## src/rtl/ldpc_pkg.sv

```systemverilog
// ldpc_pkg: shared definitions for the GF(257) 4x24 LDPC decoder control path.
// Holds the decoder geometry and the 3-bit phase sequencer state encoding.
package ldpc_pkg;

    // Decoder geometry: 24 variable-node columns, 4 check rows.
    localparam int COLS = 24;
    localparam int ROWS = 4;

    // Phase sequencer states.
    localparam logic [2:0] S_IDLE  = 3'd0;
    localparam logic [2:0] S_INIT  = 3'd1;
    localparam logic [2:0] S_GAP_I = 3'd2;
    localparam logic [2:0] S_VPU   = 3'd3;
    localparam logic [2:0] S_GAP_V = 3'd4;
    localparam logic [2:0] S_CPU   = 3'd5;
    localparam logic [2:0] S_CHECK = 3'd6;
    localparam logic [2:0] S_DONE  = 3'd7;

endpackage

```

## src/rtl/ldpc_phase_ctrl_phase_timer.sv

```systemverilog
// phase_timer: per-phase cycle counter shared by every sequencer phase.
//   clk, rst_n : clock, synchronous active-low reset
//   load       : restart the count at 0 on the next cycle
//   term       : terminal count (phase length - 1)
//   last       : high while the count equals term (final cycle of the phase)
module phase_timer #(
    parameter int CNT_W = 8
) (
    input  logic             clk,
    input  logic             rst_n,
    input  logic             load,
    input  logic [CNT_W-1:0] term,
    output logic             last
);

    logic [CNT_W-1:0] cnt_q;

    always_ff @(posedge clk) begin
        if (!rst_n) begin
            cnt_q <= '0;
        end else if (load) begin
            cnt_q <= '0;
        end else begin
            cnt_q <= cnt_q + CNT_W'(1);
        end
    end

    assign last = (cnt_q == term);

endmodule

```

## src/rtl/ldpc_phase_ctrl.sv

```systemverilog
// ldpc_phase_ctrl: phase sequencer for the GF(257) 4x24 LDPC decoder.
// Runs one INIT pass, then VPU / CPU passes per iteration until the syndrome
// is zero or the iteration limit is hit.
//   start     : one-cycle decode request, accepted only in IDLE
//   abort     : return to IDLE from any busy state (beats start and parity_ok)
//   max_iter  : iteration limit, latched at start (0 behaves as 1)
//   parity_ok : syndrome-zero flag, looked at only in CHECK
//   en/busy   : high whenever the sequencer is not IDLE
//   initial_on, vpu_on, cpu_on : mutually exclusive phase strobes
//   done      : one-cycle completion pulse
//   success   : parity_ok of the final CHECK, held until next start
//   iter_cnt  : completed iterations, held until next start
//   state_dbg : current sequencer state
// Handshake: start is a request with no acknowledge; it is acted on only
// when the sequencer sits in IDLE and abort is low in the same cycle.
module ldpc_phase_ctrl
    import ldpc_pkg::*;
#(
    parameter int INIT_LEN = COLS,
    parameter int VPU_LEN  = COLS,
    parameter int CPU_LEN  = ROWS,
    parameter int GAP_LEN  = 2,
    parameter int ITER_W   = 5,
    parameter int CNT_W    = 8
) (
    input  logic              clk,
    input  logic              rst_n,
    input  logic              start,
    input  logic              abort,
    input  logic [ITER_W-1:0] max_iter,
    input  logic              parity_ok,
    output logic              en,
    output logic              initial_on,
    output logic              vpu_on,
    output logic              cpu_on,
    output logic              busy,
    output logic              done,
    output logic              success,
    output logic [ITER_W-1:0] iter_cnt,
    output logic [2:0]        state_dbg
);

    localparam logic [CNT_W-1:0] INIT_T = CNT_W'(INIT_LEN - 1);
    localparam logic [CNT_W-1:0] VPU_T  = CNT_W'(VPU_LEN - 1);
    localparam logic [CNT_W-1:0] CPU_T  = CNT_W'(CPU_LEN - 1);
    localparam logic [CNT_W-1:0] GAP_T  = CNT_W'(GAP_LEN - 1);

    logic [2:0]        state_q, state_d;
    logic [ITER_W-1:0] lim_q;
    logic [CNT_W-1:0]  term;
    logic              load, last, accept;

    assign accept = (state_q == S_IDLE) && start && !abort;

    always_comb begin
        term = '0;
        case (state_q)
            S_INIT:          term = INIT_T;
            S_GAP_I,S_GAP_V: term = GAP_T;
            S_VPU:           term = VPU_T;
            S_CPU:           term = CPU_T;
            default:         term = '0;
        endcase
    end

    // The timer restarts on every state change so each phase counts from 0.
    assign load = (state_d != state_q) || (state_q == S_IDLE);

    phase_timer #(.CNT_W(CNT_W)) u_timer (
        .clk   (clk),
        .rst_n (rst_n),
        .load  (load),
        .term  (term),
        .last  (last)
    );

    always_comb begin
        state_d = state_q;
        if (state_q == S_IDLE) begin
            if (accept) state_d = S_INIT;
        end else if (abort) begin
            state_d = S_IDLE;
        end else begin
            case (state_q)
                S_INIT:  if (last) state_d = (GAP_LEN == 0) ? S_VPU : S_GAP_I;
                S_GAP_I: if (last) state_d = S_VPU;
                S_VPU:   if (last) state_d = (GAP_LEN == 0) ? S_CPU : S_GAP_V;
                S_GAP_V: if (last) state_d = S_CPU;
                S_CPU:   if (last) state_d = S_CHECK;
                S_CHECK: state_d = (parity_ok || (iter_cnt + ITER_W'(1) == lim_q))
                                   ? S_DONE : S_VPU;
                default: state_d = S_IDLE;
            endcase
        end
    end

    // Strobes are registered from the next state so they line up with state_q.
    always_ff @(posedge clk) begin
        if (!rst_n) begin
            state_q    <= S_IDLE;
            lim_q      <= '0;
            en         <= 1'b0;
            busy       <= 1'b0;
            initial_on <= 1'b0;
            vpu_on     <= 1'b0;
            cpu_on     <= 1'b0;
            done       <= 1'b0;
            success    <= 1'b0;
            iter_cnt   <= '0;
        end else begin
            state_q    <= state_d;
            en         <= (state_d != S_IDLE);
            busy       <= (state_d != S_IDLE);
            initial_on <= (state_d == S_INIT);
            vpu_on     <= (state_d == S_VPU);
            cpu_on     <= (state_d == S_CPU);
            done       <= (state_d == S_DONE);
            if (accept) begin
                lim_q    <= (max_iter == '0) ? ITER_W'(1) : max_iter;
                iter_cnt <= '0;
                success  <= 1'b0;
            end else if (state_q != S_IDLE && abort) begin
                success <= 1'b0;
            end else if (state_q == S_CHECK) begin
                iter_cnt <= iter_cnt + ITER_W'(1);
                if (state_d == S_DONE) success <= parity_ok;
            end
        end
    end

    assign state_dbg = state_q;

endmodule

```

## config.mk

```make
export PLATFORM = ihp-sg13g2
export DESIGN_NAME = ldpc_phase_ctrl
export DESIGN_NICKNAME = d
export VERILOG_FILES = /design/src/rtl/ldpc_pkg.sv /design/src/rtl/ldpc_phase_ctrl_phase_timer.sv /design/src/rtl/ldpc_phase_ctrl.sv
export SDC_FILE = /design/constraint.sdc
export NUM_CORES = 1
export LEC_CHECK = 0
export ABC_AREA = 1
export BUFFER_PORTS_ARGS = -buffer_cell sg13g2_buf_1
export CORE_MARGIN = 20
export CORE_UTILIZATION = 61
export DETAILED_ROUTE_END_ITERATION = 16
export PLACE_DENSITY = 0.91
export SYNTH_ARGS = -nofsm -noshare
export SYNTH_HDL_FRONTEND = slang
export SYNTH_SLANG_ARGS = --single-unit
```

## constraint.sdc

```tcl
create_clock -name clk -period 1.99 [get_ports clk]
set_input_delay 0.0995 -clock clk [delete_from_list [all_inputs] [get_ports clk]]
set_output_delay 0.0995 -clock clk [all_outputs]
set_load 0.005 [all_outputs]
```

# Word-level counts from Yosys, hierarchy flattened
# Cells that the tools add are included.
[totals]
output_inout_bits = 15
elab_cells = 56
in_bits = 10
reg_bits = 27
[classes]
reduce_logical = 17
n_eq_ne = 13
n_bitwise = 2
mux = 12
add_sub_neg = 2
[ops]
columns = ["op", "n"]
rows = [
  ["$mux W3", 9],
  ["$pmux W3 S6", 1],
  ["$eq A3 B3 Y1 const B", 5],
  ["$pmux W5 S3", 1],
  ["$eq A3 B2 Y1 const B", 3],
  ["$add A8 B1 Y8 const B", 1],
  ["$eq A8 B5 Y1", 1],
  ["$reduce_or A2 Y1", 4],
  ["$eq A3 B1 Y1 const B", 2],
  ["$reduce_bool A3 Y1", 2],
  ["$add A5 B1 Y5 const B", 1],
  ["$eq A5 B5 Y1", 1],
  ["$logic_not A5 Y1", 1],
  ["$mux W5", 1],
  ["$reduce_and A2 Y1", 2],
  ["$logic_and A1 B1 Y1", 3],
  ["$logic_not A3 Y1", 1],
  ["$ne A3 B3 Y1", 1],
  ["$reduce_or A3 Y1", 1],
  ["$logic_or A1 B1 Y1", 2],
  ["$not A1 Y1", 2],
  ["$logic_not A1 Y1", 1],
]

# Longest topological paths before layout
# Gate-level depths: netlist of the first run.
[logic_depth]
depth_word = 11
depth_mapped = 15
depth_no_buf = 15

# Hierarchy
# From an unflattened synthesis of the first run, not the netlist that was laid out.
[unflattened]
cells_unflattened = 196
hier_area_um2 = 2790.5
[by_module_without_submodules]
columns = ["module", "cells_per_inst", "instances", "area_per_inst_um2"]
rows = [
  ["ldpc_phase_ctrl", 146, 1, 1995.8],
  ["phase_timer", 50, 1, 794.7],
]

# Least setup slack after synthesis of the first run
# OpenSTA, ideal clock, no wires.
[synth_timing]
path_type = "flip-flop to flip-flop"
from = "register state_q[0] (netlist: state_dbg[0])"
to = "register u_timer.cnt_q[0]"
period_less_slack_ps = 1300
path_stages_with_launch = 14
setup_slack_ps = 690
t_arrival_ps = 1176
t_required_ps = 1866
setup_ps = 124
path_buffers = 1
path_cell_list = "dfrbpq_1 buf_8 inv_4 nand3_1 nand2_1 xor2_1 nand2_2 nand2_1 nor2b_2 nor2_2 xnor2_1 nor2_2 nand2_2 nor2_1"
[synth_via]
elab_chain_len = 11
[synth_rtl]
columns = ["item", "line", "rtl"]
rows = [
  ["from (decl)", "ldpc_phase_ctrl.sv:48", "logic [2:0] state_q, state_d;"],
  ["from (signal assigned)", "ldpc_phase_ctrl.sv:111", "state_q <= state_d;"],
  ["$eq A3 B3 Y1 (tied with other cells)", "ldpc_phase_ctrl.sv:57, ldpc_phase_ctrl.sv:84", ""],
  ["$reduce_or A2 Y1 (on tied branches)", "-", ""],
  ["$pmux W5 S3", "ldpc_phase_ctrl.sv:57", "case (state_q)"],
  ["$eq A8 B5 Y1", "ldpc_phase_ctrl_phase_timer.sv:28", "assign last = (cnt_q == term);"],
  ["$mux W3 (on tied branches)", "-", ""],
  ["$pmux W3 S6", "ldpc_phase_ctrl.sv:84", "case (state_q)"],
  ["$mux W3", "ldpc_phase_ctrl.sv:81", "end else if (abort) begin"],
  ["$mux W3", "ldpc_phase_ctrl.sv:79", "if (state_q == S_IDLE) begin"],
  ["$ne A3 B3 Y1", "ldpc_phase_ctrl.sv:67", "assign load = (state_d != state_q) || (state_q == S_IDLE);"],
  ["$logic_or A1 B1 Y1 *", "ldpc_phase_ctrl.sv:67", ""],
  ["$reduce_or A2 Y1 (no line) *", "-", ""],
  ["to (signal assigned)", "ldpc_phase_ctrl_phase_timer.sv:24", "cnt_q <= cnt_q + CNT_W'(1);"],
  ["to (decl)", "ldpc_phase_ctrl_phase_timer.sv:16", "logic [CNT_W-1:0] cnt_q;"],
]
# Every way passes the cells marked *; elsewhere a longest branch is shown, timed or not.
# A chain may end at the register's enable or synchronous reset.

# Worst setup path after layout of the first run
[layout_timing]
from = "register state_q[1] (netlist: state_dbg[1])"
to = "register success"
[layout_via]
elab_chain_len = 10
[layout_rtl]
columns = ["item", "line", "rtl"]
rows = [
  ["$eq A3 B3 Y1 (tied with other cells)", "ldpc_phase_ctrl.sv:57, ldpc_phase_ctrl.sv:84", ""],
  ["$reduce_or A2 Y1 (on tied branches)", "-", ""],
  ["$pmux W5 S3", "ldpc_phase_ctrl.sv:57", ""],
  ["$eq A8 B5 Y1", "ldpc_phase_ctrl_phase_timer.sv:28", ""],
  ["$mux W3 (on tied branches)", "-", ""],
  ["$pmux W3 S6", "ldpc_phase_ctrl.sv:84", ""],
  ["$mux W3", "ldpc_phase_ctrl.sv:81", ""],
  ["$mux W3", "ldpc_phase_ctrl.sv:79", ""],
  ["$eq A3 B3 Y1", "ldpc_phase_ctrl.sv:126", "if (state_d == S_DONE) success <= parity_ok;"],
  ["$reduce_and A2 Y1 (no line)", "-", ""],
  ["to (signal assigned)", "ldpc_phase_ctrl.sv:126", ""],
  ["to (decl)", "ldpc_phase_ctrl.sv:38", "output logic success,"],
]
# Several ways; a longest one is shown, not always the timed one.

==> results of run 1 <==
kinds of logic after synthesis:
kind of cell | synth area share (%)
simple gates | 28.7
compound gates | 9.48
flops | 48.3
buf+inv | 6.30
xor+xnor | 6.90
other cells | 0.265
path summary, 6_finish.rpt:
check | end | depth (start not counted) | slack (ps) | startpoint
max | success | 11 | 380 | state_dbg[1]
min | lim_q[0] | 3 | 80 | max_iter[0]
max reg2reg | success | 11 | 380 | state_dbg[1]
min reg2reg | lim_q[3] | 2 | 330 | lim_q[3]
sequential cells by signal, summed over array words and instances, names as in the netlist, 3 cells and up:
| register | cells |
|---|---|
| iter_cnt | 5 |
| u_timer.cnt_q | 8 |
| lim_q | 5 |
| state_dbg | 3 |
worst max-delay path: cells and delay by family (launching register included):
family,cells,cell delay (ps)
compound gates,1,150
xor+xnor,1,180
buf+inv,2,160
flops,1,230
simple gates,7,770
synth_stat cells:
master           instances  area (um^2)
sg13g2_nand2_1          43          312
sg13g2_dfrbpq_1         27         1320
sg13g2_nor2_1           23          167
sg13g2_inv_1            20          109
sg13g2_a21oi_1          15          136
sg13g2_nand3_1          12          109
sg13g2_o21ai_1          12          109
sg13g2_xnor2_1           9          131
sg13g2_nor2_2            5         54.4
sg13g2_nor2b_1           4         36.3
sg13g2_xor2_1            4         58.1
sg13g2_nand2b_1          3         27.2
sg13g2_nor3_1            3         27.2
sg13g2_and2_1            2         18.1
sg13g2_buf_1             2         14.5
sg13g2_inv_2             2         14.5
sg13g2_nand2_2           2         21.8
sg13g2_a21oi_2           1         14.5
sg13g2_buf_8             1         23.6
sg13g2_inv_4             1         10.9
sg13g2_nor2b_2           1         12.7
sg13g2_tiehi             1         7.26
where the power goes:
group	switching (mW)	total, mW	internal [mW]
clock network	0.106	0.158	0.0521
registers	0.00602	0.748	0.742
logic	0.0458	0.0718	0.0260
cell type report:
type                       instances  area share [%]
clock buffer                       5            1.45
clock inverter                     1           0.175
inverter                          23            4.30
multi-input combinational        139            39.6
sequential                        27            42.4
tie                               27            6.28
timing repair buffer              25            5.82
routing by layer:
layer / routed length, um / vias up / global-route usage [%] / part of all wire (%)
Metal4: 269 / 0 / 0.832 / 6.1
Metal2: 2450 / 513 / 15.7 / 56
Metal1: - / 708 / - / -
Metal3: 1680 / 34 / 7.71 / 38
Metal5: 0 / - / 0 / 0
stage by stage:
step                instance area (um^2)  util (%)  power [mW]  setup WS (ps)
finish                              3120      72.7       0.978            380
global route                        3120      72.7        1.01            178
CTS                                 3120      72.7       0.982            386
detailed placement                  3070      71.6       0.834            441
global placement                    3070      71.6       0.831            510
floorplan                           2920         -       0.816            690
==> reports/qor.yml, run 1 <==
run_status: "completed"
dr.first_iter.drc_count: 58
cts_buffer_depth: 2
syn_avg_cell_area_um2: 14.2
critical_path.slowest_cell: "sg13g2_dfrbpq_1"
ioPinCount: 25
netlist-cell-type-count: 22
ys_seq_area_share_pct: 48.3
initial_core_util_pct: 63.8
slew_headroom_pct: 84.3
fin_cells: 247
final-setup-viol-count: 0
cts_sinks: 27
largest_stage_delay_on_the_critical_path_ps: 230
fp-row-count: 17
total_leakage_power_nw: 83.6
cts_tree: "built"
htreeDepth: 2
worstPathRequired_ps: 2080
vias: 1255
layout-drive-gt1-share_pct: 6.88
global_route_wire_length_before_repair_mm: 7.11
port_buffers: 24
timing.critical_path.to_type: "flop"
antennaDiodeCount: 0
timing.setup.critical_path_class: "reg2reg"
placeableCoreArea_um2: 4290
mostFrequentLayoutCell: "sg13g2_nand2_1"
layout.filler_cells: 220
critical_path_arrival_ps: 1700
grt.total_usage_pct: 5.77
rsz_0062_raised_after_global_routing: "false"
cp_max_fo: 7
number_of_well_tap_cells_placed: 0
fp.dieArea_um2: 11400
mostFrequentLayoutCells: "43 x sg13g2_nand2_1, 27 x sg13g2_dfrbpq_1, 27 x sg13g2_tiehi"
critical_path.cell_chain: "inv_1 -> nand3_1 -> nand2_1 -> xor2_1 -> nand3_1 -> inv_1 -> o21ai_1 -> nor2_2 -> nand2_1 -> nand2b_1 -> nor2b_1"
post_cts_resized: 0
die-height_um: 107
drt_first_pass_iters: 4
worst_hold_path_type: "in2reg"
area_of_the_multi_input_gates_um2: 1230
cell_count_post_placement: 241
worstSkewPairLatency_ps: 210
netlist_area_um2: 2740
finalHoldWorstSlack_ps: 79.2
maximum_number_of_pins_on_one_net_before_global_route_repair: 9
floorplan.die.width_um: 107
cts-hold-fix-buffers: 0
synth.yosys.warnings: 1
seqCellArea_um2: 1320
timing.critical_path.from_type: "flop"
layout_min_cycle_time_ps: 1610
drc: 0
worstMarginPinSlew_ps: 392
grt_pass1_vias: 1261
final.setup.tns_ps: 0
power_per_cell_area_nw_per_um2: 314
fanout_violations: 0
post_route_skew_ps: 8.06
gpl.final_weighted_congestion: 0.464
synth_seq_cells: 27
path_clk_slew_ps: 70
overflow: 0
vdd_ir_drop_max_mv: 2.30
cts_root_buf: "sg13g2_buf_2"
synthToLayoutAreaGrowth_pct: 14.0
final_max_slew_viol_count: 0
timing.fmax_ghz: 0.621
grt_antenna_before_repair: 0
route.detailed.wl_per_inst_um: 17.8
drt_wl_total_mm: 4.40
fin_crit_sh_pct: 80.9
cts_inserted_buffers: 5
max-cap-violations: 0
via_per_inst: 5.08
route.antenna.remaining_nets: 0
post-dp-hpwl_mm: 3.65
report.final.hold_viol_count: 0
cts.repair_timing.setup_buffer_count: 0
count_of_mapped_cells_out_of_synthesis: 193
layout.nets: 258
Power figures use the tool's default switching activity.
==> run 2, diff against run 1 <==
- CORE_UTILIZATION: 61 -> 51
- PLACE_DENSITY: 0.91 -> 0.81
- clock period: 1.99 -> 1.37 ns (I/O delays scaled with it)
==> run 2 against run 1 <==
- the flow now finishes with violations (setup timing)
- first-iteration DRC count shrank 3.4%
- sequential cell count is the same
- global-route usage shrank 0.59 points
- register-to-register slack lost 430 ps
- count of clock-buffer cells in the layout is the same
- power grew 55%
- non-clock buffer count grew 25
- clock power grew 87%
- clock skew shrank 1.8 ps
- critical path type unchanged
- critical endpoint is now u_timer.cnt_q[0]
==> reports/qor.yml, run 2 (synthesis results as in run 1) <==
synthToLayoutAreaGrowth_pct: 26.4  # was 14.0%
maximum_number_of_pins_on_one_net_before_global_route_repair: 9  # unchanged
cts_root_buf: "sg13g2_buf_4"  # was sg13g2_buf_2
final_util_pct: 69.7  # was 72.7%
timing.hold.worst_path_depth: 3  # unchanged
wl_metal2_mm: 2.75  # was 2.45 mm
vias: 1324  # was 1,255
ff2ff_path_depth: 14  # was 11
report.final.hold_viol_count: 0  # unchanged
power_per_cell_area_nw_per_um2: 437  # was 314 nW/um^2
drt_first_pass_iters: 4  # unchanged
mostFrequentLayoutCell: "sg13g2_buf_1"  # was sg13g2_nand2_1
grt_pass1_vias: 1273  # was 1,261
route.antenna.remaining_nets: 0  # unchanged
gpl.final_weighted_congestion: 0.490  # was 0.464
timing.fmax_ghz: 0.702  # was 0.621 GHz
placeableCoreArea_um2: 4960  # was 4290 um^2
worst_hold_path_type: "in2reg"  # unchanged
fp.dieArea_um2: 12800  # was 11,400 um^2
total_leakage_power_nw: 107  # was 83.6 nW
cts_inserted_buffers: 5  # unchanged
die-height_um: 113  # was 107 um
worstPathRequired_ps: 1440  # was 2080 ps
post-dp-hpwl_mm: 3.59  # was 3.65 mm
run_status: "finished with violations"  # was completed
largest_registers: "u_timer.cnt_q x8, iter_cnt x5, lim_q x5"  # unchanged
total_power_mw: 1.51  # was 0.978 mW
detailroute.wirelength.metal4_um: 91  # was 269 um
grt.total_usage_pct: 5.18  # was 5.77%
final_max_slew_viol_count: 0  # unchanged
number_of_well_tap_cells_placed: 0  # unchanged
cts-hold-fix-buffers: 0  # unchanged
drt_wl_total_mm: 4.74  # was 4.40 mm
failing_checks: "setup timing"
mostFrequentLayoutCells: "44 x sg13g2_buf_1, 37 x sg13g2_nand2_1, 27 x sg13g2_tiehi"  # was 43 x sg13g2_nand2_1, 27 x sg13g2_dfrbpq_1, 27 x sg13g2_tiehi
finalHoldWorstSlack_ps: 58.0  # was 79.2 ps
fin_crit_sh_pct: 104  # was 80.9%
max-cap-violations: 0  # unchanged
cts_sinks: 27  # unchanged
fp-row-count: 18  # was 17
timing.critical_path.to_type: "flop"  # unchanged
overflow: 0  # unchanged
worstSkewPairLatency_ps: 190  # was 210 ps
route.detailed.wl_per_inst_um: 17.4  # was 17.8 um
path_clk_slew_ps: 50  # was 70 ps
seq_power_share_pct: 72.5  # was 76.5%
global_route_wire_length_before_repair_mm: 7.20  # was 7.11 mm
switching_power_mw: 0.239  # was 0.158 mW
flip_flop_count_of_the_largest_register_after_layout: 8  # unchanged
critical_path_arrival_ps: 1490  # was 1700 ps
rsz_0062_raised_after_global_routing: "true"  # was false
timing.final.ws_setup_ps: -53.9  # was 380 ps
floorplan.die.width_um: 113  # was 107 um
cp_max_fo: 8  # was 7
slew_headroom_pct: 93.7  # was 84.3%
htreeDepth: 2  # unchanged
dr.first_iter.drc_count: 56  # was 58
worstMarginPinSlew_ps: 157  # was 392 ps
final-setup-viol-count: 9  # was 0
layout-drive-gt1-share_pct: 16.9  # was 6.88%
timing.critical_path.from_type: "flop"  # unchanged
port_buffers: 24  # unchanged
timing.setup.critical_path_class: "reg2reg"  # unchanged
layout_min_cycle_time_ps: 1420  # was 1610 ps
power_report.internal_total_mw: 1.27  # was 0.820 mW
combinationalPowerShare_pct: 7.9  # was 7.3%
routed-wl-metal3_mm: 1.90  # was 1.68 mm
p_sw_share_pct: 15.8  # was 16.1%
post_route_skew_ps: 6.26  # was 8.06 ps
ioPinCount: 25  # unchanged
via_per_inst: 4.87  # was 5.08
layout.nets: 283  # was 258
antennaDiodeCount: 0  # unchanged
vdd_ir_drop_max_mv: 3.91  # was 2.30 mV
grt_antenna_before_repair: 0  # unchanged
cts_buffer_depth: 2  # unchanged
drc: 0  # unchanged
fanout_violations: 0  # unchanged
registers.top_by_ff_count: "u_timer.cnt_q"  # unchanged
power.clock.fraction_pct: 19.6  # was 16.2%
initial_core_util_pct: 55.1  # was 63.8%
cts_tree: "built"  # unchanged
run 2: timing repair:
action / CTS / global route
setup buffers: 5 / 7
setup endpoints to repair: 9 / 20
pin swaps: 6 / 12
gates resized for setup: 4 / 28
run 2: area by class of cell:
cell class,count,area [um^2]
fillers,260,1510
flip-flops and latches,27,1330
multi-input cells,139,1280
repair buffers,50,423
tie cells,27,196
inverters,23,143
clock buffers,5,72.6
clock inverters,1,5.44
run 2: through the flow:
stage	instance area, um^2	instances	TNS, ps	worst slack, ps
3_3_place_gp	3170	255	-85.5	-14.2
4_1_cts	3300	266	0	1.44
6_report	3460	272	-363	-53.9
5_1_grt	3460	272	-1630	-166
3_5_place_dp	3170	255	-423	-56.5
2_1_floorplan	2920	219	0	69.9
run 2: routing by layer:
metal	track usage, %	up-vias	share of wire, %
Metal2	14.0	542	58
Metal4	0.115	0	1.9
Metal5	0	-	0
Metal3	7.44	24	40
Metal1	-	758	-
run 2: critical path, cell delays in order (launching register included):
cell and delay, ps:
sg13g2_dfrbpq_2 220, sg13g2_inv_4 50, sg13g2_nand3_1 110, sg13g2_nand2_1 60
sg13g2_xor2_1 150, sg13g2_nand2_2 90, sg13g2_nor2_2 60, sg13g2_nor2_1 70
sg13g2_nand2_1 50, sg13g2_nand2_1 50, sg13g2_nand2_1 40, sg13g2_nand2_1 70
sg13g2_nor2_2 70, sg13g2_nand2_2 140, sg13g2_nor2_1 70
run 2: worst paths after layout:
kind	startpoint	to	slack, ps
worst min-delay path	max_iter[4]	lim_q[4]	60
worst max register to register	state_dbg[2]	u_timer.cnt_q[0]	-50
worst min register to register	u_timer.cnt_q[0]	u_timer.cnt_q[0]	310
worst max-delay path	state_dbg[2]	u_timer.cnt_q[0]	-50
run 2: power by group through the flow:
| stage | Combinational (mW) | Sequential, mW | Clock, mW |
|---|---|---|---|
| global route | 0.134 | 1.10 | 0.336 |
| global placement | 0.103 | 1.11 | 0 |
| floorplan | 0.0782 | 1.11 | 0 |
| finish | 0.119 | 1.10 | 0.296 |
| detailed placement | 0.105 | 1.11 | 0 |
| CTS | 0.110 | 1.10 | 0.306 |
